This run uses the IHP SG13G2 PDK with a modified .lib file. The gates' delay, capacitance and power values were changed, so the results differ from those of the original IHP SG13G2. The other PDK files (.lef, .gds, wire RC) are unchanged.

File: src/rtl/point_tracker_if.sv
// Pixel stream into the colour-blob tracker and the centroid/status signals it returns.
// The master drives pixels (video source); the slave is the tracker.
interface point_tracker_if;
    logic [29:0] i_color;
    logic [9:0]  i_h;
    logic [9:0]  i_v;
    logic        i_rendering;
    logic        i_frame_end;
    logic [9:0]  o_pointH;
    logic [9:0]  o_pointV;
    logic        o_pointVAL;
    logic        o_busy;
    logic        o_drop;

    modport master (
        output i_color, i_h, i_v, i_rendering, i_frame_end,
        input  o_pointH, o_pointV, o_pointVAL, o_busy, o_drop
    );

    modport slave (
        input  i_color, i_h, i_v, i_rendering, i_frame_end,
        output o_pointH, o_pointV, o_pointVAL, o_busy, o_drop
    );
endinterface

File: src/rtl/point_tracker.sv
// Red-blob centroid tracker: per-frame coordinate accumulation followed by a
// serial restoring division of the sums by the match count, one quotient bit per cycle.
module point_tracker #(
    parameter int FRAME_W   = 640,
    parameter int FRAME_H   = 480,
    parameter int R_MIN     = 600,
    parameter int GB_MAX    = 300,
    parameter int MIN_COUNT = 64
) (
    input logic            i_clk,
    input logic            i_rst_n,
    point_tracker_if.slave pt
);
    localparam logic [9:0]  FW    = 10'(FRAME_W);
    localparam logic [9:0]  FH    = 10'(FRAME_H);
    localparam logic [9:0]  RMIN  = 10'(R_MIN);
    localparam logic [9:0]  GBMAX = 10'(GB_MAX);
    localparam logic [18:0] MINC  = 19'(MIN_COUNT);

    typedef enum logic [1:0] {IDLE, DIV_H, DIV_V, OUT} state_t;

    state_t      state;
    logic [4:0]  bit_idx;
    logic        match;
    logic [28:0] sum_h, sum_v, sum_h_nxt, sum_v_nxt;
    logic [18:0] cnt, cnt_nxt;
    logic [28:0] num;
    logic [28:0] op_v;
    logic [18:0] den, rem;
    logic [9:0]  q_h;
    logic [19:0] step;

    // One restoring step: returns {next remainder, quotient bit}. The remainder
    // stays below the divisor, so 19 bits hold it and the trial needs only one more.
    function automatic logic [19:0] div_step(input logic [18:0] r, input logic msb,
                                             input logic [18:0] d);
        logic [19:0] trial;
        logic [18:0] diff;
        trial = {r, msb};
        diff  = trial[18:0] - d;
        if (trial >= {1'b0, d}) div_step = {diff, 1'b1};
        else                    div_step = {trial[18:0], 1'b0};
    endfunction

    always_comb begin
        match = pt.i_rendering && (pt.i_h < FW) && (pt.i_v < FH) &&
                (pt.i_color[29:20] >= RMIN) &&
                (pt.i_color[19:10] <= GBMAX) && (pt.i_color[9:0] <= GBMAX);
        sum_h_nxt = sum_h + (match ? {19'd0, pt.i_h} : 29'd0);
        sum_v_nxt = sum_v + (match ? {19'd0, pt.i_v} : 29'd0);
        cnt_nxt   = cnt + {18'd0, match};
        step      = div_step(rem, num[28], den);
    end

    // Accumulation never stalls; a frame end always starts a fresh frame.
    always_ff @(posedge i_clk or negedge i_rst_n) begin
        if (!i_rst_n) begin
            sum_h <= '0;
            sum_v <= '0;
            cnt   <= '0;
        end else if (pt.i_frame_end) begin
            sum_h <= '0;
            sum_v <= '0;
            cnt   <= '0;
        end else begin
            sum_h <= sum_h_nxt;
            sum_v <= sum_v_nxt;
            cnt   <= cnt_nxt;
        end
    end

    // Divider datapath: quotient bits shift into num's LSB as the dividend leaves its MSB.
    always_ff @(posedge i_clk) begin
        case (state)
            IDLE: begin
                if (pt.i_frame_end) begin
                    num  <= sum_h_nxt;
                    op_v <= sum_v_nxt;
                    den  <= cnt_nxt;
                    rem  <= '0;
                end
            end
            DIV_H: begin
                if (bit_idx == 5'd0) begin
                    q_h <= {num[8:0], step[0]};
                    num <= op_v;
                    rem <= '0;
                end else begin
                    num <= {num[27:0], step[0]};
                    rem <= step[19:1];
                end
            end
            DIV_V: begin
                num <= {num[27:0], step[0]};
                rem <= step[19:1];
            end
            default: ;
        endcase
    end

    always_ff @(posedge i_clk or negedge i_rst_n) begin
        if (!i_rst_n) begin
            state         <= IDLE;
            bit_idx       <= '0;
            pt.o_pointH   <= 10'h3FF;
            pt.o_pointV   <= 10'h3FF;
            pt.o_pointVAL <= 1'b0;
            pt.o_busy     <= 1'b0;
            pt.o_drop     <= 1'b0;
        end else begin
            pt.o_pointVAL <= 1'b0;
            pt.o_drop     <= pt.i_frame_end && pt.o_busy;
            case (state)
                IDLE: begin
                    if (pt.i_frame_end) begin
                        state     <= DIV_H;
                        bit_idx   <= 5'd28;
                        pt.o_busy <= 1'b1;
                    end
                end
                DIV_H: begin
                    if (bit_idx == 5'd0) begin
                        state   <= DIV_V;
                        bit_idx <= 5'd28;
                    end else begin
                        bit_idx <= bit_idx - 5'd1;
                    end
                end
                DIV_V: begin
                    if (bit_idx == 5'd0) state <= OUT;
                    else                 bit_idx <= bit_idx - 5'd1;
                end
                OUT: begin
                    state     <= IDLE;
                    pt.o_busy <= 1'b0;
                    // Too few pixels means noise; keep the last good point on screen.
                    if (den >= MINC) begin
                        pt.o_pointH   <= q_h;
                        pt.o_pointV   <= num[9:0];
                        pt.o_pointVAL <= 1'b1;
                    end
                end
                default: state <= IDLE;
            endcase
        end
    end
endmodule

File: src/flat_wrapper.sv
// flat-port wrapper written by rule: the top's interface ports become plain ports
module point_tracker_flat 
#(
    parameter int FRAME_W   = 640,
    parameter int FRAME_H   = 480,
    parameter int R_MIN     = 600,
    parameter int GB_MAX    = 300,
    parameter int MIN_COUNT = 64
)
  (i_clk, i_rst_n, pt_i_color, pt_i_h, pt_i_v, pt_i_rendering, pt_i_frame_end, pt_o_pointH, pt_o_pointV, pt_o_pointVAL, pt_o_busy, pt_o_drop);
  point_tracker_if pt_i ();
  input logic i_clk;
  input logic i_rst_n;
  input wire logic [$bits(pt_i.i_color)-1:0] pt_i_color;
  input wire logic [$bits(pt_i.i_h)-1:0] pt_i_h;
  input wire logic [$bits(pt_i.i_v)-1:0] pt_i_v;
  input wire logic [$bits(pt_i.i_rendering)-1:0] pt_i_rendering;
  input wire logic [$bits(pt_i.i_frame_end)-1:0] pt_i_frame_end;
  output wire logic [$bits(pt_i.o_pointH)-1:0] pt_o_pointH;
  output wire logic [$bits(pt_i.o_pointV)-1:0] pt_o_pointV;
  output wire logic [$bits(pt_i.o_pointVAL)-1:0] pt_o_pointVAL;
  output wire logic [$bits(pt_i.o_busy)-1:0] pt_o_busy;
  output wire logic [$bits(pt_i.o_drop)-1:0] pt_o_drop;
  assign pt_i.i_color = pt_i_color;
  assign pt_i.i_h = pt_i_h;
  assign pt_i.i_v = pt_i_v;
  assign pt_i.i_rendering = pt_i_rendering;
  assign pt_i.i_frame_end = pt_i_frame_end;
  assign pt_o_pointH = pt_i.o_pointH;
  assign pt_o_pointV = pt_i.o_pointV;
  assign pt_o_pointVAL = pt_i.o_pointVAL;
  assign pt_o_busy = pt_i.o_busy;
  assign pt_o_drop = pt_i.o_drop;
  point_tracker #(.FRAME_W(FRAME_W), .FRAME_H(FRAME_H), .R_MIN(R_MIN), .GB_MAX(GB_MAX), .MIN_COUNT(MIN_COUNT)) u_core (.i_clk(i_clk), .i_rst_n(i_rst_n), .pt(pt_i));
endmodule
File: config.mk
export PLATFORM = ihp-sg13g2
export DESIGN_NAME = point_tracker_flat
export DESIGN_NICKNAME = d
export VERILOG_FILES = /design/src/rtl/point_tracker_if.sv /design/src/rtl/point_tracker.sv /design/src/flat_wrapper.sv
export SDC_FILE = /design/constraint.sdc
export NUM_CORES = 1
export LEC_CHECK = 0
export ABC_AREA = 0
export BUFFER_PORTS_ARGS = -buffer_cell sg13g2_buf_4
export CORE_MARGIN = 20
export CORE_UTILIZATION = 55
export CTS_CLUSTER_SIZE = 4
export DETAILED_ROUTE_END_ITERATION = 10
export LIB_FILES = /design/modified/sg13g2_stdcell_typ_1p20V_25C.lib
export PLACE_DENSITY_LB_ADDON = 0.3
export SYNTH_ARGS = -nofsm -noshare
export SYNTH_HDL_FRONTEND = slang
export SYNTH_SLANG_ARGS = --single-unit
export TNS_END_PERCENT = 100
File: constraint.sdc
create_clock -name i_clk -period 6.6 [get_ports i_clk]
set_clock_uncertainty 0.1 [all_clocks]
set_input_delay 0.33 -clock i_clk [delete_from_list [all_inputs] [get_ports i_clk]]
set_output_delay 0.33 -clock i_clk [all_outputs]
set_load 0.005 [all_outputs]
File: ihp-sg13g2_excerpts/config.mk
# From ihp-sg13g2/config.mk (excerpt)
# The design's config.mk overrides what is set with ?=.
export DONT_USE_CELLS += \
sg13g2_lgcp_1 \
sg13g2_sighold \
sg13g2_slgcp_1 \
sg13g2_dfrbp_2
export IO_PLACER_V ?= Metal2
export IO_PLACER_H ?= Metal3
export MIN_ROUTING_LAYER    ?= Metal2
export MAX_ROUTING_LAYER    ?= Metal5
File: ihp-sg13g2_excerpts/tech.lef
# From ihp-sg13g2/lef/sg13g2_tech.lef (excerpt)
LAYER Metal2
  TYPE ROUTING ;
  DIRECTION VERTICAL ;
  PITCH 0.48 ;
  WIDTH 0.20 ;
END Metal2
LAYER Metal3
  TYPE ROUTING ;
  DIRECTION HORIZONTAL ;
  PITCH 0.42 ;
  WIDTH 0.20 ;
END Metal3
LAYER Metal4
  TYPE ROUTING ;
  DIRECTION VERTICAL ;
  PITCH 0.48 ;
  WIDTH 0.20 ;
END Metal4
LAYER Metal5
  TYPE ROUTING ;
  DIRECTION HORIZONTAL ;
  PITCH 0.42 ;
  WIDTH 0.20 ;
END Metal5
# From ihp-sg13g2/lef/sg13g2_stdcell.lef (excerpt)
SITE CoreSite
  CLASS CORE ;
  SIZE 0.48 BY 3.78 ;
END CoreSite
File: ihp-sg13g2_excerpts/setRC.tcl
# From ihp-sg13g2/setRC.tcl (excerpt)
# Resistance in kohm and capacitance in pF, per um of wire. Final timing uses extracted values instead.
set_layer_rc -layer Metal2 -resistance 2.53519E-03 -capacitance 1.69121E-04
set_layer_rc -layer Metal3 -resistance 1.54329E-03 -capacitance 1.82832E-04
set_layer_rc -layer Metal4 -resistance 6.31424E-04 -capacitance 1.66454E-04
set_layer_rc -layer Metal5 -resistance 6.84051E-04 -capacitance 8.57431E-05
set_wire_rc -signal -resistance 2.07259E-03 -capacitance 1.73072E-04
set_wire_rc -clock -resistance 2.48603E-03 -capacitance 1.44812E-04
File: ihp-sg13g2_excerpts/modified/cells.lib
/* Modified .lib (not the original IHP SG13G2 values) */
/* An excerpt, not the whole library; the values are the modified ones that the flow read. Cells:
   for some kinds of gate, the type with the most total area after synthesis (run 1). It also covers
   part of the worst setup path after synthesis (run 1). Delay tables are given for some arcs of
   that path, cut to the rows and columns near its slews and loads. Where several tables fit an
   arc's edges, the slowest sets its delay; tables that set no delay on this path are left out. The
   other tables are samples, cut to their first index points. Other cells, attributes and tables are
   omitted. */
/* /design/modified/sg13g2_stdcell_typ_1p20V_25C.lib (modified) */
library (sg13g2_stdcell_typ_1p20V_25C) {
  delay_model : table_lookup;
  capacitive_load_unit (1,pf);
  leakage_power_unit : "1pW";
  time_unit : "1ns";
  voltage_unit : "1V";
  nom_voltage : 1.2;
  power_lut_template (POWER_7x7ds1) {
    variable_1 : input_transition_time;
    variable_2 : total_output_net_capacitance;
  }
  lu_table_template (TIMING_DELAY_7x7ds1) {
    variable_1 : input_net_transition;
    variable_2 : total_output_net_capacitance;
  }
  power_lut_template (passive_POWER_7x1ds1) {
    variable_1 : input_transition_time;
  }
  cell (sg13g2_a221oi_1) {
    area : 14.5152;
    cell_leakage_power : 67.8781;
    pin (Y) {
      direction : "output";
      function : "!((A1*A2)+(B1*B2)+C1)";
      timing () {
        related_pin : "C1";
        timing_sense : negative_unate;
        timing_type : combinational;
        when : "(!A1 * !A2 * B1 * !B2)";
        cell_rise (TIMING_DELAY_7x7ds1) {
          index_1 ("0.0186, 0.0966, 0.174");
          index_2 ("0.001, 0.0234");
          values ( \
            "0.068744, 0.25751", \
            "0.100834, 0.294003", \
            "0.1235, 0.330239" \
          );
        }
      }
    }
    pin (A1) {
      direction : "input";
      capacitance : 0.00225458;
      rise_capacitance : 0.00223535;
      fall_capacitance : 0.00227381;
    }
    pin (A2) {
      direction : "input";
      capacitance : 0.00228188;
      rise_capacitance : 0.00231858;
      fall_capacitance : 0.00224518;
    }
    pin (B1) {
      direction : "input";
      capacitance : 0.00222264;
      rise_capacitance : 0.00221632;
      fall_capacitance : 0.00222897;
    }
    pin (B2) {
      direction : "input";
      capacitance : 0.00229565;
      rise_capacitance : 0.00234479;
      fall_capacitance : 0.00224651;
    }
    pin (C1) {
      direction : "input";
      capacitance : 0.00217048;
      rise_capacitance : 0.00222936;
      fall_capacitance : 0.00211161;
    }
  }
  cell (sg13g2_and2_1) {
    area : 9.072;
    cell_leakage_power : 64.6767;
    pin (X) {
      direction : "output";
      function : "(A*B)";
    }
    pin (A) {
      direction : "input";
      capacitance : 0.00239001;
      rise_capacitance : 0.00239171;
      fall_capacitance : 0.0023883;
    }
    pin (B) {
      direction : "input";
      capacitance : 0.00238395;
      rise_capacitance : 0.00243413;
      fall_capacitance : 0.00233378;
    }
  }
  cell (sg13g2_and3_2) {
    area : 12.7008;
    pin (X) {
      direction : "output";
      function : "(A*B*C)";
      timing () {
        related_pin : "C";
        timing_sense : positive_unate;
        timing_type : combinational;
        cell_rise (TIMING_DELAY_7x7ds1) {
          index_1 ("0.0186, 0.0966");
          index_2 ("0.001, 0.0468");
          values ( \
            "0.120011, 0.205364", \
            "0.148832, 0.234451" \
          );
        }
      }
    }
    pin (A) {
      direction : "input";
      capacitance : 0.00240119;
      rise_capacitance : 0.00239769;
      fall_capacitance : 0.0024047;
    }
    pin (B) {
      direction : "input";
      capacitance : 0.00237252;
      rise_capacitance : 0.00241658;
      fall_capacitance : 0.00232846;
    }
    pin (C) {
      direction : "input";
      capacitance : 0.00237617;
      rise_capacitance : 0.0024308;
      fall_capacitance : 0.00232154;
    }
  }
  cell (sg13g2_buf_1) {
    area : 7.2576;
    cell_leakage_power : 39.7141;
    pin (X) {
      direction : "output";
      function : "A";
      timing () {
        related_pin : "A";
        timing_sense : positive_unate;
        timing_type : combinational;
        cell_rise (TIMING_DELAY_7x7ds1) {
          index_1 ("0.0186, 0.0966, 0.174");
          index_2 ("0.001, 0.0234, 0.039");
          values ( \
            "0.057653, 0.133765, 0.184314", \
            "0.0962502, 0.173104, 0.223735", \
            "0.120394, 0.198104, 0.248638" \
          );
        }
      }
    }
    pin (A) {
      direction : "input";
      capacitance : 0.00176544;
      rise_capacitance : 0.00178833;
      fall_capacitance : 0.00174256;
    }
  }
  cell (sg13g2_dfrbpq_1) {
    area : 48.9888;
    cell_leakage_power : 224.627;
    pin (Q) {
      direction : "output";
      function : "IQ";
      timing () {
        related_pin : "CLK";
        timing_sense : non_unate;
        timing_type : rising_edge;
        cell_rise (TIMING_DELAY_7x7ds1) {
          index_1 ("0.0186, 0.0966, 0.174");
          index_2 ("0.001, 0.0234, 0.039");
          values ( \
            "0.154749, 0.21934, 0.262223", \
            "0.191944, 0.257105, 0.300103", \
            "0.217356, 0.282398, 0.325384" \
          );
        }
      }
    }
    pin (CLK) {
      direction : "input";
      capacitance : 0.00243732;
      rise_capacitance : 0.00261303;
      fall_capacitance : 0.00223232;
      internal_power () {
        rise_power (passive_POWER_7x1ds1) {
          index_1 ("0.0186, 0.0966, 0.174");
          values ( \
            "0.0106049, 0.0102341, 0.0102594" \
          );
        }
      }
    }
    pin (D) {
      direction : "input";
      capacitance : 0.00124927;
      rise_capacitance : 0.00124039;
      fall_capacitance : 0.00125815;
    }
    pin (RESET_B) {
      direction : "input";
      capacitance : 0.00447626;
      rise_capacitance : 0.004485;
      fall_capacitance : 0.00446897;
    }
    ff (IQ,IQN) {
      clear : "RESET_B'";
      clocked_on : "CLK";
      next_state : "D";
    }
  }
  cell (sg13g2_inv_1) {
    area : 5.4432;
    cell_leakage_power : 29.6115;
    pin (Y) {
      direction : "output";
      function : "!(A)";
      timing () {
        related_pin : "A";
        timing_sense : negative_unate;
        timing_type : combinational;
        cell_rise (TIMING_DELAY_7x7ds1) {
          index_1 ("0.0186, 0.0966, 0.174");
          index_2 ("0.001, 0.0234, 0.039");
          values ( \
            "0.024472, 0.101027, 0.152483", \
            "0.0474017, 0.151581, 0.205087", \
            "0.0588566, 0.191626, 0.251372" \
          );
        }
      }
    }
    pin (A) {
      direction : "input";
      capacitance : 0.00220794;
      rise_capacitance : 0.00224778;
      fall_capacitance : 0.0021681;
    }
  }
  cell (sg13g2_mux2_1) {
    area : 18.144;
    cell_leakage_power : 93.6088;
    pin (X) {
      direction : "output";
      function : "(!S*A0)+(S*A1)";
      timing () {
        related_pin : "A0";
        timing_sense : positive_unate;
        timing_type : combinational;
        cell_rise (TIMING_DELAY_7x7ds1) {
          index_1 ("0.0186, 0.0966, 0.174");
          index_2 ("0.001, 0.0234");
          values ( \
            "0.102647, 0.1944", \
            "0.148788, 0.240974", \
            "0.180187, 0.273533" \
          );
        }
      }
    }
    pin (A0) {
      direction : "input";
      capacitance : 0.00230786;
      rise_capacitance : 0.0023431;
      fall_capacitance : 0.00227261;
    }
    pin (A1) {
      direction : "input";
      capacitance : 0.00239423;
      rise_capacitance : 0.00242933;
      fall_capacitance : 0.00235913;
    }
    pin (S) {
      direction : "input";
      capacitance : 0.00419176;
      rise_capacitance : 0.00423017;
      fall_capacitance : 0.00415334;
    }
  }
  cell (sg13g2_nand2_1) {
    area : 7.2576;
    cell_leakage_power : 43.8726;
    pin (Y) {
      direction : "output";
      function : "!(A*B)";
      timing () {
        related_pin : "B";
        timing_sense : negative_unate;
        timing_type : combinational;
        cell_rise (TIMING_DELAY_7x7ds1) {
          index_1 ("0.0186, 0.0966, 0.174");
          index_2 ("0.001, 0.0234, 0.039");
          values ( \
            "0.0301862, 0.10287, 0.152231", \
            "0.0595497, 0.152159, 0.202935", \
            "0.0751692, 0.191634, 0.247896" \
          );
        }
      }
      internal_power () {
        related_pin : "B";
        rise_power (POWER_7x7ds1) {
          index_1 ("0.0186, 0.0966");
          index_2 ("0.001, 0.0234");
          values ( \
            "0.00151534, 0.00162995", \
            "0.00139683, 0.0015242" \
          );
        }
      }
    }
    pin (A) {
      direction : "input";
      capacitance : 0.00227988;
      rise_capacitance : 0.00231284;
      fall_capacitance : 0.00224693;
    }
    pin (B) {
      direction : "input";
      capacitance : 0.00235271;
      rise_capacitance : 0.00244586;
      fall_capacitance : 0.00225956;
    }
  }
  cell (sg13g2_nor2_1) {
    area : 7.2576;
    cell_leakage_power : 40.6325;
    pin (Y) {
      direction : "output";
      function : "!(A+B)";
    }
    pin (A) {
      direction : "input";
      capacitance : 0.0031319;
      rise_capacitance : 0.00310255;
      fall_capacitance : 0.00316126;
    }
    pin (B) {
      direction : "input";
      capacitance : 0.00300663;
      rise_capacitance : 0.00308255;
      fall_capacitance : 0.0029307;
    }
  }
  cell (sg13g2_nor3_1) {
    area : 9.072;
    pin (Y) {
      direction : "output";
      function : "!(A+B+C)";
      timing () {
        related_pin : "C";
        timing_sense : negative_unate;
        timing_type : combinational;
        cell_rise (TIMING_DELAY_7x7ds1) {
          index_1 ("0.0186, 0.0966, 0.174, 0.3294");
          index_2 ("0.001, 0.0234");
          values ( \
            "0.060467, 0.281493", \
            "0.0879208, 0.313852", \
            "0.106037, 0.347212", \
            "0.131373, 0.413007" \
          );
        }
      }
    }
    pin (A) {
      direction : "input";
      capacitance : 0.00310131;
      rise_capacitance : 0.00305923;
      fall_capacitance : 0.00314337;
    }
    pin (B) {
      direction : "input";
      capacitance : 0.00311293;
      rise_capacitance : 0.00310303;
      fall_capacitance : 0.00312284;
    }
    pin (C) {
      direction : "input";
      capacitance : 0.00298572;
      rise_capacitance : 0.00306547;
      fall_capacitance : 0.00290598;
    }
  }
  cell (sg13g2_o21ai_1) {
    area : 9.072;
    cell_leakage_power : 51.9224;
    pin (Y) {
      direction : "output";
      function : "!((A1+A2)*B1)";
      timing () {
        related_pin : "A1";
        timing_sense : negative_unate;
        timing_type : combinational;
        cell_fall (TIMING_DELAY_7x7ds1) {
          index_1 ("0.0186, 0.0966, 0.174");
          index_2 ("0.001, 0.0234");
          values ( \
            "0.0597821, 0.182385", \
            "0.0944437, 0.227756", \
            "0.115953, 0.266124" \
          );
        }
      }
      internal_power () {
        related_pin : "B1";
        rise_power (POWER_7x7ds1) {
          index_1 ("0.0186, 0.0966");
          index_2 ("0.001, 0.0234, 0.039");
          values ( \
            "0.00157079, 0.00204713, 0.00204006", \
            "0.00142854, 0.00182821, 0.00186435" \
          );
        }
      }
    }
    pin (A1) {
      direction : "input";
      capacitance : 0.00357384;
      rise_capacitance : 0.00367203;
      fall_capacitance : 0.00347566;
    }
    pin (A2) {
      direction : "input";
      capacitance : 0.00354104;
      rise_capacitance : 0.00373919;
      fall_capacitance : 0.00334288;
    }
    pin (B1) {
      direction : "input";
      capacitance : 0.00340221;
      rise_capacitance : 0.0034976;
      fall_capacitance : 0.00330682;
    }
  }
  cell (sg13g2_or2_1) {
    area : 9.072;
    pin (X) {
      direction : "output";
      function : "(A+B)";
      timing () {
        related_pin : "A";
        timing_sense : positive_unate;
        timing_type : combinational;
        cell_fall (TIMING_DELAY_7x7ds1) {
          index_1 ("0.0186, 0.0966");
          index_2 ("0.001, 0.0234, 0.039");
          values ( \
            "0.091801, 0.155802, 0.19147", \
            "0.120867, 0.185682, 0.221382" \
          );
        }
      }
    }
    pin (A) {
      direction : "input";
      capacitance : 0.00222187;
      rise_capacitance : 0.00221337;
      fall_capacitance : 0.00223037;
    }
    pin (B) {
      direction : "input";
      capacitance : 0.00206741;
      rise_capacitance : 0.00211406;
      fall_capacitance : 0.00202074;
    }
  }
  cell (sg13g2_or4_1) {
    area : 14.5152;
    cell_leakage_power : 58.3312;
    pin (X) {
      direction : "output";
      function : "(A+B+C+D)";
    }
    pin (A) {
      direction : "input";
      capacitance : 0.00232906;
      rise_capacitance : 0.00234092;
      fall_capacitance : 0.00231721;
    }
    pin (B) {
      direction : "input";
      capacitance : 0.00224744;
      rise_capacitance : 0.00227903;
      fall_capacitance : 0.00221585;
    }
    pin (C) {
      direction : "input";
      capacitance : 0.00221795;
      rise_capacitance : 0.00226383;
      fall_capacitance : 0.00217208;
    }
    pin (D) {
      direction : "input";
      capacitance : 0.00214406;
      rise_capacitance : 0.00223791;
      fall_capacitance : 0.00205021;
    }
  }
  cell (sg13g2_tiehi) {
    area : 7.2576;
    cell_leakage_power : 23.8071;
    pin (L_HI) {
      direction : "output";
      function : "1";
    }
  }
  cell (sg13g2_xnor2_1) {
    area : 14.5152;
    cell_leakage_power : 146.075;
    pin (Y) {
      direction : "output";
      function : "!(A^B)";
      timing () {
        related_pin : "B";
        timing_sense : positive_unate;
        timing_type : combinational;
        when : "A";
        cell_rise (TIMING_DELAY_7x7ds1) {
          index_1 ("0.0966, 0.174");
          index_2 ("0.001, 0.0234, 0.039");
          values ( \
            "0.119394, 0.200708, 0.252123", \
            "0.144798, 0.227176, 0.278837" \
          );
        }
      }
    }
    pin (A) {
      direction : "input";
      capacitance : 0.00556557;
      rise_capacitance : 0.00559843;
      fall_capacitance : 0.00553271;
    }
    pin (B) {
      direction : "input";
      capacitance : 0.00503743;
      rise_capacitance : 0.00505851;
      fall_capacitance : 0.00501634;
    }
  }
}
Results with the modified .lib:
# The excerpt's cells in the synthesized netlist (run 1)
# synth_cell_usage
lib_cell	count	area_um2
dfrbpq_1	213	10434.6
o21ai_1	118	1070.5
nand2_1	146	1059.6
nor2_1	130	943.5
xnor2_1	60	870.9
a221oi_1	49	711.2
buf_1	84	609.6
inv_1	80	435.5
mux2_1	17	308.4
or4_1	17	246.8
and2_1	25	226.8
nor3_1	21	190.5
or2_1	20	181.4
and3_2	1	12.7
tiehi	1	7.3
other types (20)	308	3524.3
all cells	1290	20833.7

# Worst setup path after synthesis (run 1), arc by arc
# No wires, ideal clock.
# synth_path_start
kind	input -> register
port_arrival_ns	0.3300
# synth_path_arcs
lib_cell	pins	edges	in_slew_ns	load_pF	cell_delay_ns
buf_2	A -> X	fall -> fall	0.0000	0.0186	0.0880
or2_1	A -> X	fall -> fall	0.0472	0.0043	0.1120
nand2_1	B -> Y	fall -> rise	0.0320	0.0025	0.0402
nand4_1	D -> Y	rise -> fall	0.0299	0.0021	0.1089
a221oi_1	C1 -> Y	fall -> rise	0.0816	0.0042	0.1220
and4_1	D -> X	rise -> rise	0.1378	0.0099	0.2035
and3_2	C -> X	rise -> rise	0.0632	0.0100	0.1532
nand4_1	D -> Y	rise -> fall	0.0456	0.0108	0.1946
nor3_1	C -> Y	fall -> rise	0.1782	0.0124	0.2295
and4_1	D -> X	rise -> rise	0.2274	0.0018	0.1939
buf_1	A -> X	rise -> rise	0.0349	0.0124	0.1046
nand4_1	D -> Y	rise -> fall	0.0702	0.0017	0.1208
buf_1	A -> X	fall -> fall	0.0739	0.0178	0.1370
nor3_1	C -> Y	fall -> rise	0.0744	0.0051	0.1208
xnor2_1	B -> Y	rise -> rise	0.1206	0.0068	0.1483
o21ai_1	A1 -> Y	rise -> fall	0.1190	0.0013	0.1022
# synth_capture
t_arrival_ns	2.5096
t_required_ns	6.3724
setup_slack_ns	3.8628

Results with the modified .lib:
==> results_dict.tcl, run 1 <==
set metrics [dict create \
    layout_common_cells "dfrbpq_1 (213), nand2_1 (146), nor2_1 (130)" \
    ys_seq_area_share_pct 50.1 \
    setup_viol 0 \
    yosysUniqueCellTypes 35 \
    drt_first_pass_iters 4 \
    max-slew-margin-rel_pct 75.0 \
    portBuffers 73 \
    antenna_found_initial 0 \
    multiInputGateArea_um2 8940 \
    grt_max_degree 9 \
    vias_per_cell 5.99 \
    cts_resized 0 \
    tightest_slew_ns 0.628 \
    fp.dieH_um 235 \
    drv_fanout 0 \
    tritoncts "done" \
    track_usage_pct 8.49 \
    gp_congestion 0.528 \
    synthXorXnorAreaFrac_pct 7.52 \
    root_buffer "buf_8" \
    syn_area_um2 20800 \
    ant_nets 0 \
    cp_max_fo 8 \
    floorplan.initialDensity_pct 56.7 \
    grt_overflow_total 0 \
    muxShareOfSynthArea_pct 1.48 \
    nNetsFinal 1577 \
    clock_latency_ns 0.35 \
    cts.clk_slew.worst_paths_ns 0.03 \
    syn-mean-instance-area_um2 16.2 \
    ir_worst_vdd_mv 2.20 \
    period_needed_ns 3.89 \
    hold_class "input port to asynchronous set/reset pin" \
    cp.arrival_ns 4.02 \
    synth_top_cell_area_share_pct 50.1 \
    boundaryPins 77 \
    area_growth_pct 20.6 \
    fin_crit_sh_pct 58.9 \
    maxCapViolCount 0 \
    grt_pass1_vias 9198 \
    wl_metal2_mm 20.0 \
    cts_setup_buffers 0 \
    wl_per_cell_um 23.0 \
    synth_top_cell_by_area "dfrbpq_1" \
    synth_comb_area_leader "simple AND/OR/NAND/NOR gates" \
    rsz0062_at_grt "no" \
    finalWirelength_mm 35.1 \
    taps 0 \
    synth_area_leaders "dfrbpq_1 (50%), o21ai_1 (5.1%), nand2_1 (5.1%)" \
    die_w_um 235 \
    synth_top_flop_cell "dfrbpq_1" \
    critical_path_class "flop to flop" \
    power_density_nw_per_um2 146 \
    max_freq_mhz 257 \
    critPathCaptureType "flop" \
    ys_warn_count 1 \
    fillers 1635 \
    final_common_cell "dfrbpq_1" \
    dieArea_um2 55100 \
    final_max_slew_viol_count 0 \
    metal3WireLength_mm 14.2 \
    cts_hold_buf 0 \
    tns_ns 0 \
    h-tree-depth 3 \
    cp-start-kind "flop" \
    drc 0 \
    drive_above_1_share_pct 9.51 \
    fp-row-count 50 \
    seq_area_um2 10400 \
    dr_wl_metal4_um 969 \
    coreArea_um2 36700 \
    grt_pass1_wl_mm 57.1 \
    finalHoldViolations 0 \
    final_core_util_pct 68.4 \
    cts_buffers 63 \
    status "completed" \
    drtIter0Drc 489 \
    synthCells 1290 \
    synth-compound-area-share_pct 11.9 \
    synthSimpleGateAreaFrac_pct 22.0 \
    n_antenna_cell 0 \
    hpwlAfterDp_mm 26.2 \
    clock_path_buffers 3 \
    worstPathRequired_ns 6.73 \
    p_leak_nw 385 \
    cts_num_sinks 213 \
    synth_seq_cells 213 \
    via_count 9137 \
]
[registers in the layout (all words and copies together), names as in the netlist, 5 cells and up]
name                count
u_core.num             29
u_core.bit_idx          5
u_core.cnt             19
u_core.den             19
u_core.sum_h           29
u_core.q_h             10
u_core.pt.o_pointV     10
u_core.sum_v           29
u_core.rem             19
u_core.op_v            29
u_core.pt.o_pointH     10
[power breakdown]
part           internal (mW)  switching (mW)
sequential              1.69          0.0105
clock                   1.42           0.420
combinational         0.0467          0.0695
[through the flow]
step                std cells  hold slack [ns]  setup slack, ns  area, um2  power [mW]
finish                   1525            0.107             2.71      25100        3.66
global route             1525           0.0669             2.32      25100        3.74
CTS                      1525           0.0851             2.74      25100        3.67
detailed placement       1458            0.185             2.76      22400        1.83
global placement         1458            0.183             2.97      22400        1.82
floorplan                1395            0.170             3.86      21600        1.78
[kinds of logic after synthesis]
| logic type | after synthesis |
|---|---|
| XOR/XNOR | 108 |
| flip-flops | 213 |
| AND/OR/NAND/NOR | 526 |
| AO/OA/AOI/OAI | 234 |
| buffers and inverters | 191 |
| multiplexers | 17 |
| other | 1 |
[final timing paths]
check	cells after the start	end	from	slack (ns)
min reg2reg	1	u_core.pt.o_pointH[0]$_DFFE_PN1P_	u_core.q_h[0]$_DFFE_PP_	0.19
min	1	u_core.sum_h[8]$_DFF_PN0_	i_rst_n	0.11
max reg2reg	16	u_core.rem[9]$_SDFFCE_PN0P_	u_core.den[0]$_DFFE_PP_	2.71
min in group i_clk	1	u_core.pt.o_pointH[0]$_DFFE_PN1P_	u_core.q_h[0]$_DFFE_PP_	0.19
max in group asynchronous	7	u_core.pt.o_pointH[9]$_DFFE_PN1P_	i_rst_n	4.71
max	16	u_core.rem[9]$_SDFFCE_PN0P_	u_core.den[0]$_DFFE_PP_	2.71
[per-layer routing]
| layer | vias to the layer above | part of all wire (%) | GRT usage [%] |
|---|---|---|---|
| Metal5 | - | 0 | 0 |
| Metal3 | 193 | 40 | 12.5 |
| Metal2 | 4022 | 57 | 22.4 |
| Metal1 | 4922 | - | - |
| Metal4 | 0 | 2.8 | 0.120 |
[cell usage after synthesis (all sizes together), types with 25 or more instances]
library cell and instances:
a221oi 49, o21ai 118, nand2 146, dfrbpq 213, nand2b 39, nand4 33, inv 80, xnor2 60
buf 111, xor2 48, a22oi 29, nor2 130, a21oi 26, nand3 44, and2 25
[worst max-delay path, stage by stage (launching register included)]
cell and delay [ns]:
dfrbpq_1 0.21, nor2b_2 0.17, o21ai_1 0.17, a221oi_1 0.31, o21ai_1 0.17, a221oi_1 0.51
a221oi_1 0.28, nor3_2 0.17, o21ai_1 0.18, o21ai_1 0.30, nand4_1 0.18, nand4_1 0.19
buf_1 0.20, buf_1 0.18, buf_1 0.19, nand4_1 0.17, nand3_1 0.07
[final cells by class]
cell class / count / share of cell area (%)
multi-input combinational: 885 / 35.6
inverter: 80 / 1.73
tie: 106 / 3.06
clock inverter: 2 / 0.0505
clock buffer: 65 / 11.0
sequential: 213 / 41.5
timing repair buffer: 174 / 7.13
Power figures use the tool's default switching activity.
==> run 2, diff against run 1 <==
==> constraint.sdc (replaced) <==
create_clock -name i_clk -period 4 [get_ports i_clk]
set_clock_uncertainty 0.1 [all_clocks]
set_input_delay 0.2 -clock i_clk [delete_from_list [all_inputs] [get_ports i_clk]]
set_output_delay 0.2 -clock i_clk [all_outputs]
set_load 0.005 [all_outputs]
Results with the modified .lib:
==> run 2 against run 1 <==
  * Global-route usage fell by 0.14 points
  * Setup slack got worse by 2.1 ns
  * Sequential power rose by 65%
  * Maximum frequency rose by 14%
  * First-iteration DRC count fell by 1.0%
  * Register-to-register slack got worse by 2.1 ns
  * Critical path type unchanged
  * Critical endpoint is now u_core.rem[8]$_SDFFCE_PN0P_
  * Largest cell class unchanged
  * Highest routed layer unchanged
==> results_dict.tcl, run 2 (synthesized netlist as in run 1, its figures left out) <==
set metrics [dict create \
    status "completed" \
    multiInputGateArea_um2 8940 \
    floorplan.initialDensity_pct 56.7 \
    ant_nets 0 \
    cts_buffers 63 \
    tightest_slew_ns 0.462 \
    finalHoldViolations 0 \
    final_core_util_pct 68.5 \
    dp_slack_ns 0.569 \
    critical_path_class "flop to flop" \
    final_cells 1529 \
    worst-path-buf-inv 3 \
    antenna_found_initial 0 \
    hpwlAfterDp_mm 25.9 \
    finalWirelength_mm 34.6 \
    taps 0 \
    cp.arrival_ns 3.54 \
    rsz0062_at_grt "no" \
    clock_latency_ns 0.36 \
    worstPathRequired_ns 4.14 \
    layout_common_cells "dfrbpq_1 (213), nand2_1 (146), nor2_1 (130)" \
    vias_per_cell 5.96 \
    p_leak_nw 380 \
    track_usage_pct 8.35 \
    p_seq_share_pct 46.4 \
    cp_slowest_stage_delay_ns 0.29 \
    final_max_slew_viol_count 0 \
    dp.cells 1460 \
    drtIter0Drc 484 \
    max_freq_mhz 294 \
    setup_ws_ns 0.599 \
    drc 0 \
    drt_first_pass_iters 4 \
    critPathTopFamily "compound AO/OA/AOI/OAI gates" \
    ir_worst_vdd_mv 2.90 \
    path_common_cell "o21ai_1" \
    area_growth_pct 20.9 \
    seq_area_um2 10400 \
    fp-row-count 50 \
    cts_num_sinks 213 \
    die_w_um 235 \
    combPwrFrac_pct 3.2 \
    switching_power_mw 0.829 \
    coreArea_um2 36700 \
    h-tree-depth 3 \
    tns_ns 0 \
    clock_path_buffers 3 \
    gp_congestion 0.526 \
    p_clk_share_pct 50.4 \
    nNetsFinal 1581 \
    crit_chain "nor2b_2 -> o21ai_1 -> a221oi_1 -> o21ai_1 -> a221oi_1 -> buf_1 -> a221oi_1 -> nor3_2 -> o21ai_1 -> o21ai_1 -> nand4_1 -> nand4_1 -> buf_1 -> buf_1 -> nand4_1 -> nand3_1" \
    hold_class "input port to flop" \
    wl_per_cell_um 22.6 \
    n_antenna_cell 0 \
    dieArea_um2 55100 \
    max-slew-margin-rel_pct 81.6 \
    grt_max_degree 9 \
    drive_above_1_share_pct 9.55 \
    critPathCaptureType "flop" \
    cp-start-kind "flop" \
    tritoncts "done" \
    fillers 1659 \
    root_buffer "buf_8" \
    period_needed_ns 3.40 \
    power_density_nw_per_um2 240 \
    drv_fanout 0 \
    sw_frac_of_total_pct 13.7 \
    internal_power_mw 5.22 \
    boundaryPins 77 \
    cp_max_fo 8 \
    via_count 9114 \
    cts.clk_slew.worst_paths_ns 0.03 \
    maxCapViolCount 0 \
    grt_pass1_vias 9184 \
    portBuffers 73 \
    grt_pass1_wl_mm 56.5 \
    final_common_cell "dfrbpq_1" \
    fp.dieH_um 235 \
    fin_crit_sh_pct 85.0 \
    setup_viol 0 \
    grt_overflow_total 0 \
    cpMaxStageDelayCell "a221oi_1" \
]
==> run 2: cell count changes in the layout (fill, tap and decap cells not counted), sizes merged <==
cell / change
buf: +2
dlygate4sd3: +2
==> run 2: worst reg2reg max path, stage by stage, from the launching register on <==
cell      delay (ns)
dfrbpq_1        0.19
nor2b_2         0.16
o21ai_1         0.18
a221oi_1        0.29
o21ai_1         0.15
a221oi_1        0.20
buf_1           0.23
a221oi_1        0.20
nor3_2          0.16
o21ai_1         0.20
o21ai_1         0.28
nand4_1         0.18
nand4_1         0.13
buf_1           0.19
buf_1           0.20
nand4_1         0.16
nand3_1         0.07
==> run 2: final timing paths <==
check | start | slack, ns | depth (start not counted) | to
setup reg to reg | u_core.den[0]$_DFFE_PP_ | 0.60 | 16 | u_core.rem[8]$_SDFFCE_PN0P_
hold / removal | pt_i_h[0] | 0.09 | 4 | u_core.sum_h[0]$_DFF_PN0_
setup / recovery | u_core.den[0]$_DFFE_PP_ | 0.60 | 16 | u_core.rem[8]$_SDFFCE_PN0P_
hold reg to reg | u_core.q_h[8]$_DFFE_PP_ | 0.19 | 1 | u_core.pt.o_pointH[8]$_DFFE_PN1P_
max in group asynchronous | i_rst_n | 2.28 | 6 | u_core.cnt[12]$_DFF_PN0_
min in group asynchronous | i_rst_n | 0.40 | 2 | u_core.sum_h[8]$_DFF_PN0_
==> run 2: area by class of cell <==
class | instances | area share (%)
repair buffers | 178 | 7.31
tie cells | 106 | 3.05
flip-flops and latches | 213 | 41.4
clock buffers | 65 | 10.9
inverters | 80 | 1.73
multi-input cells | 885 | 35.5
clock inverters | 2 | 0.0504
==> run 2: repair_timing <==
| action | in CTS | in global routing |
|---|---|---|
| setup buffers | 0 | 0 |
| gates resized for setup | 0 | 0 |
| endpoints found under the hold margin | 5 | 0 |
| hold buffers | 2 | 0 |
| setup endpoints to repair | 0 | 0 |
==> run 2: power by group through the flow <==
stage / registers [mW] / logic, mW / clock network, mW
2_1_floorplan: 2.82 / 0.108 / 0
5_1_grt: 2.81 / 0.214 / 3.16
3_5_place_dp: 2.83 / 0.186 / 0
4_1_cts: 2.81 / 0.189 / 3.07
6_report: 2.81 / 0.191 / 3.05
3_3_place_gp: 2.83 / 0.181 / 0
==> run 2: stage by stage <==
step           hold slack, ns  cell area, um2  power (mW)
3_3_place_gp            0.178           22400        3.01
4_1_cts                0.0578           25200        6.07
3_5_place_dp            0.181           22400        3.02
2_1_floorplan           0.170           21600        2.93
5_1_grt                0.0695           25200        6.19
6_report               0.0890           25200        6.05
==> run 2: metal layers <==
layer | up-vias | share of wire, % | track usage (%) | wire length [um]
Metal5 | - | 0 | 0 | 0
Metal4 | 0 | 3.2 | 0.143 | 1100
Metal3 | 188 | 41 | 12.8 | 14200
Metal2 | 4000 | 56 | 21.4 | 19300
Metal1 | 4926 | - | - | -
==> run 3, diff against run 2 <==
--- a/config.mk
+++ b/config.mk
@@ -7,8 +7,11 @@
 export LEC_CHECK = 0
 export ABC_AREA = 0
 export BUFFER_PORTS_ARGS = -buffer_cell sg13g2_buf_4
+export CELL_PAD_IN_SITES_DETAIL_PLACEMENT = 1
+export CELL_PAD_IN_SITES_GLOBAL_PLACEMENT = 1
 export CORE_MARGIN = 20
-export CORE_UTILIZATION = 55
+export CORE_UTILIZATION = 49
+export CTS_CLUSTER_DIAMETER = 50
 export CTS_CLUSTER_SIZE = 4
 export DETAILED_ROUTE_END_ITERATION = 10
 export LIB_FILES = /design/modified/sg13g2_stdcell_typ_1p20V_25C.lib
==> constraint.sdc (replaced) <==
create_clock -name i_clk -period 4 [get_ports i_clk]
set_clock_uncertainty 0.1 [all_clocks]
set_input_delay 0.8 -clock i_clk [delete_from_list [all_inputs] [get_ports i_clk]]
set_output_delay 0.8 -clock i_clk [all_outputs]
set_load 0.005 [all_outputs]
Results with the modified .lib:
==> run 3 against run 2 <==
  * Via count rose by 3.4%
  * Combinational power increased by 4%
  * Cell count grew 1.1%
  * Sequential share of layout area down 0.17 points
  * Setup slack got worse by 0.13 ns
  * Sequential cell count unchanged
  * Sequential power barely moved
  * Cell area up 0.40%
  * Worst hold slack gained 0.11 ns
  * Utilization down 7.3 points
  * Global-route usage rose by 0.41 points
  * Critical path type is now input port to flop
  * Highest routed layer unchanged
==> results_dict.tcl, run 3 (synthesized netlist as in run 1, its figures left out) <==
set metrics [dict create \
    hpwlAfterDp_mm 29.8 \
    finalHoldViolations 0 \
    die_w_um 246 \
    coreArea_um2 41300 \
    grt_overflow_total 0 \
    area_growth_pct 21.4 \
    cp.arrival_ns 3.66 \
    wl_per_cell_um 26.1 \
    grt_pass1_wl_mm 65.0 \
    finalWirelength_mm 40.3 \
    cts_num_sinks 213 \
    cp_max_fo 6 \
    h-tree-depth 3 \
    worstPathRequired_ns 4.13 \
    dieArea_um2 60600 \
    status "completed" \
    vias_per_cell 6.09 \
    power_density_nw_per_um2 241 \
    setup_viol 0 \
    cts.clk_slew.worst_paths_ns 0.03 \
    drv_fanout 0 \
    gp_congestion 0.482 \
    tritoncts "done" \
    n_antenna_cell 0 \
    fin_crit_sh_pct 88.2 \
    period_needed_ns 3.53 \
    cts_hold_buf 0 \
    final_common_cell "dfrbpq_1" \
    clock_path_buffers 3 \
    track_usage_pct 8.76 \
    hold_class "flop to flop" \
    taps 0 \
    nNetsFinal 1595 \
    fp-row-count 53 \
    cts_resized 0 \
    dp.cells 1474 \
    portBuffers 73 \
    fp.dieH_um 246 \
    layout_common_cells "dfrbpq_1 (213), nand2_1 (146), nor2_1 (130)" \
    drtIter0Drc 502 \
    p_leak_nw 423 \
    clock_latency_ns 0.36 \
    grt_max_degree 9 \
    tns_ns 0 \
    cts_setup_buffers 0 \
    max-slew-margin-rel_pct 82.9 \
    drt_first_pass_iters 4 \
    rsz0062_at_grt "no" \
    floorplan.initialDensity_pct 50.5 \
    maxCapViolCount 0 \
    cts_buffers 65 \
    ir_worst_vdd_mv 5.73 \
    cp-start-kind "input port" \
    boundaryPins 77 \
    root_buffer "buf_8" \
    ant_nets 0 \
    drive_above_1_share_pct 9.64 \
    max_freq_mhz 283 \
    tightest_slew_ns 0.429 \
    antenna_found_initial 0 \
    final_cells 1546 \
    final_max_slew_viol_count 0 \
    drc 0 \
    grt_pass1_vias 9824 \
    via_count 9420 \
    critical_path_class "input port to flop" \
    critPathCaptureType "flop" \
]
-- run 3: cell count changes in the layout (fill, tap and decap cells not counted) --
cell,delta
buf_1,+14
inv_2,+3
dlygate4sd3_1,-2
inv_1,+2
-- run 3: per-stage QoR --
step,hold slack (ns),power [mW],utilization (%),instance area [um2],setup WS (ns)
2_1_floorplan,0.170,2.93,-,21600,0.793
3_3_place_gp,0.184,3.01,54.5,22500,0.222
3_5_place_dp,0.189,3.02,54.5,22500,0.123
4_1_cts,0.197,6.10,61.3,25300,0.453
5_1_grt,0.216,6.23,61.3,25300,0.185
6_report,0.195,6.08,61.3,25300,0.472
-- run 3: worst paths after layout --
| path | startpoint | end | slack [ns] | cells after the start |
|---|---|---|---|---|
| max in group asynchronous | i_rst_n | u_core.pt.o_pointH[1]$_DFFE_PN1P_ | 2.22 | 5 |
| min in group asynchronous | i_rst_n | u_core.sum_v[17]$_DFF_PN0_ | 0.57 | 1 |
| worst max-delay path | pt_i_color[1] | u_core.num[28]$_DFFE_PP_ | 0.47 | 15 |
| worst min-delay path | u_core.pt.o_pointH[1]$_DFFE_PN1P_ | u_core.pt.o_pointH[1]$_DFFE_PN1P_ | 0.20 | 2 |
| worst min register to register | u_core.pt.o_pointH[1]$_DFFE_PN1P_ | u_core.pt.o_pointH[1]$_DFFE_PN1P_ | 0.20 | 2 |
| worst max register to register | u_core.den[1]$_DFFE_PP_ | u_core.rem[6]$_SDFFCE_PN0P_ | 0.54 | 15 |
-- run 3: per-layer routing --
layer,global-route usage (%),routed length [um],vias up
Metal1,-,-,4961
Metal4,0,629,0
Metal3,12.6,15900,129
Metal2,23.7,23700,4330
Metal5,0,0,-
-- run 3: power breakdown --
group | internal (mW) | switching [mW] | total (mW)
Combinational | 0.0783 | 0.120 | 0.199
Sequential | 2.79 | 0.0174 | 2.81
Clock | 2.35 | 0.726 | 3.08
Total | 5.22 | 0.863 | 6.08
-- run 3: critical path, cell delays in order --
cell	delay, ns
buf_4	0.06
or2_1	0.10
a21oi_1	0.10
o21ai_1	0.09
a221oi_1	0.38
buf_1	0.24
inv_1	0.17
o21ai_1	0.18
a221oi_1	0.15
or4_1	0.35
nor4_2	0.27
nand4_1	0.30
o21ai_1	0.24
a21o_1	0.17
a22oi_1	0.05
-- run 3: final cells by class --
| class | instances | area [um2] |
|---|---|---|
| clock inverters | 7 | 45.4 |
| flip-flops and latches | 213 | 10400 |
| fillers | 2610 | 16000 |
| clock buffers | 65 | 2750 |
| repair buffers | 190 | 1910 |
| inverters | 80 | 435 |
| tie cells | 106 | 769 |
| multi-input cells | 885 | 8940 |
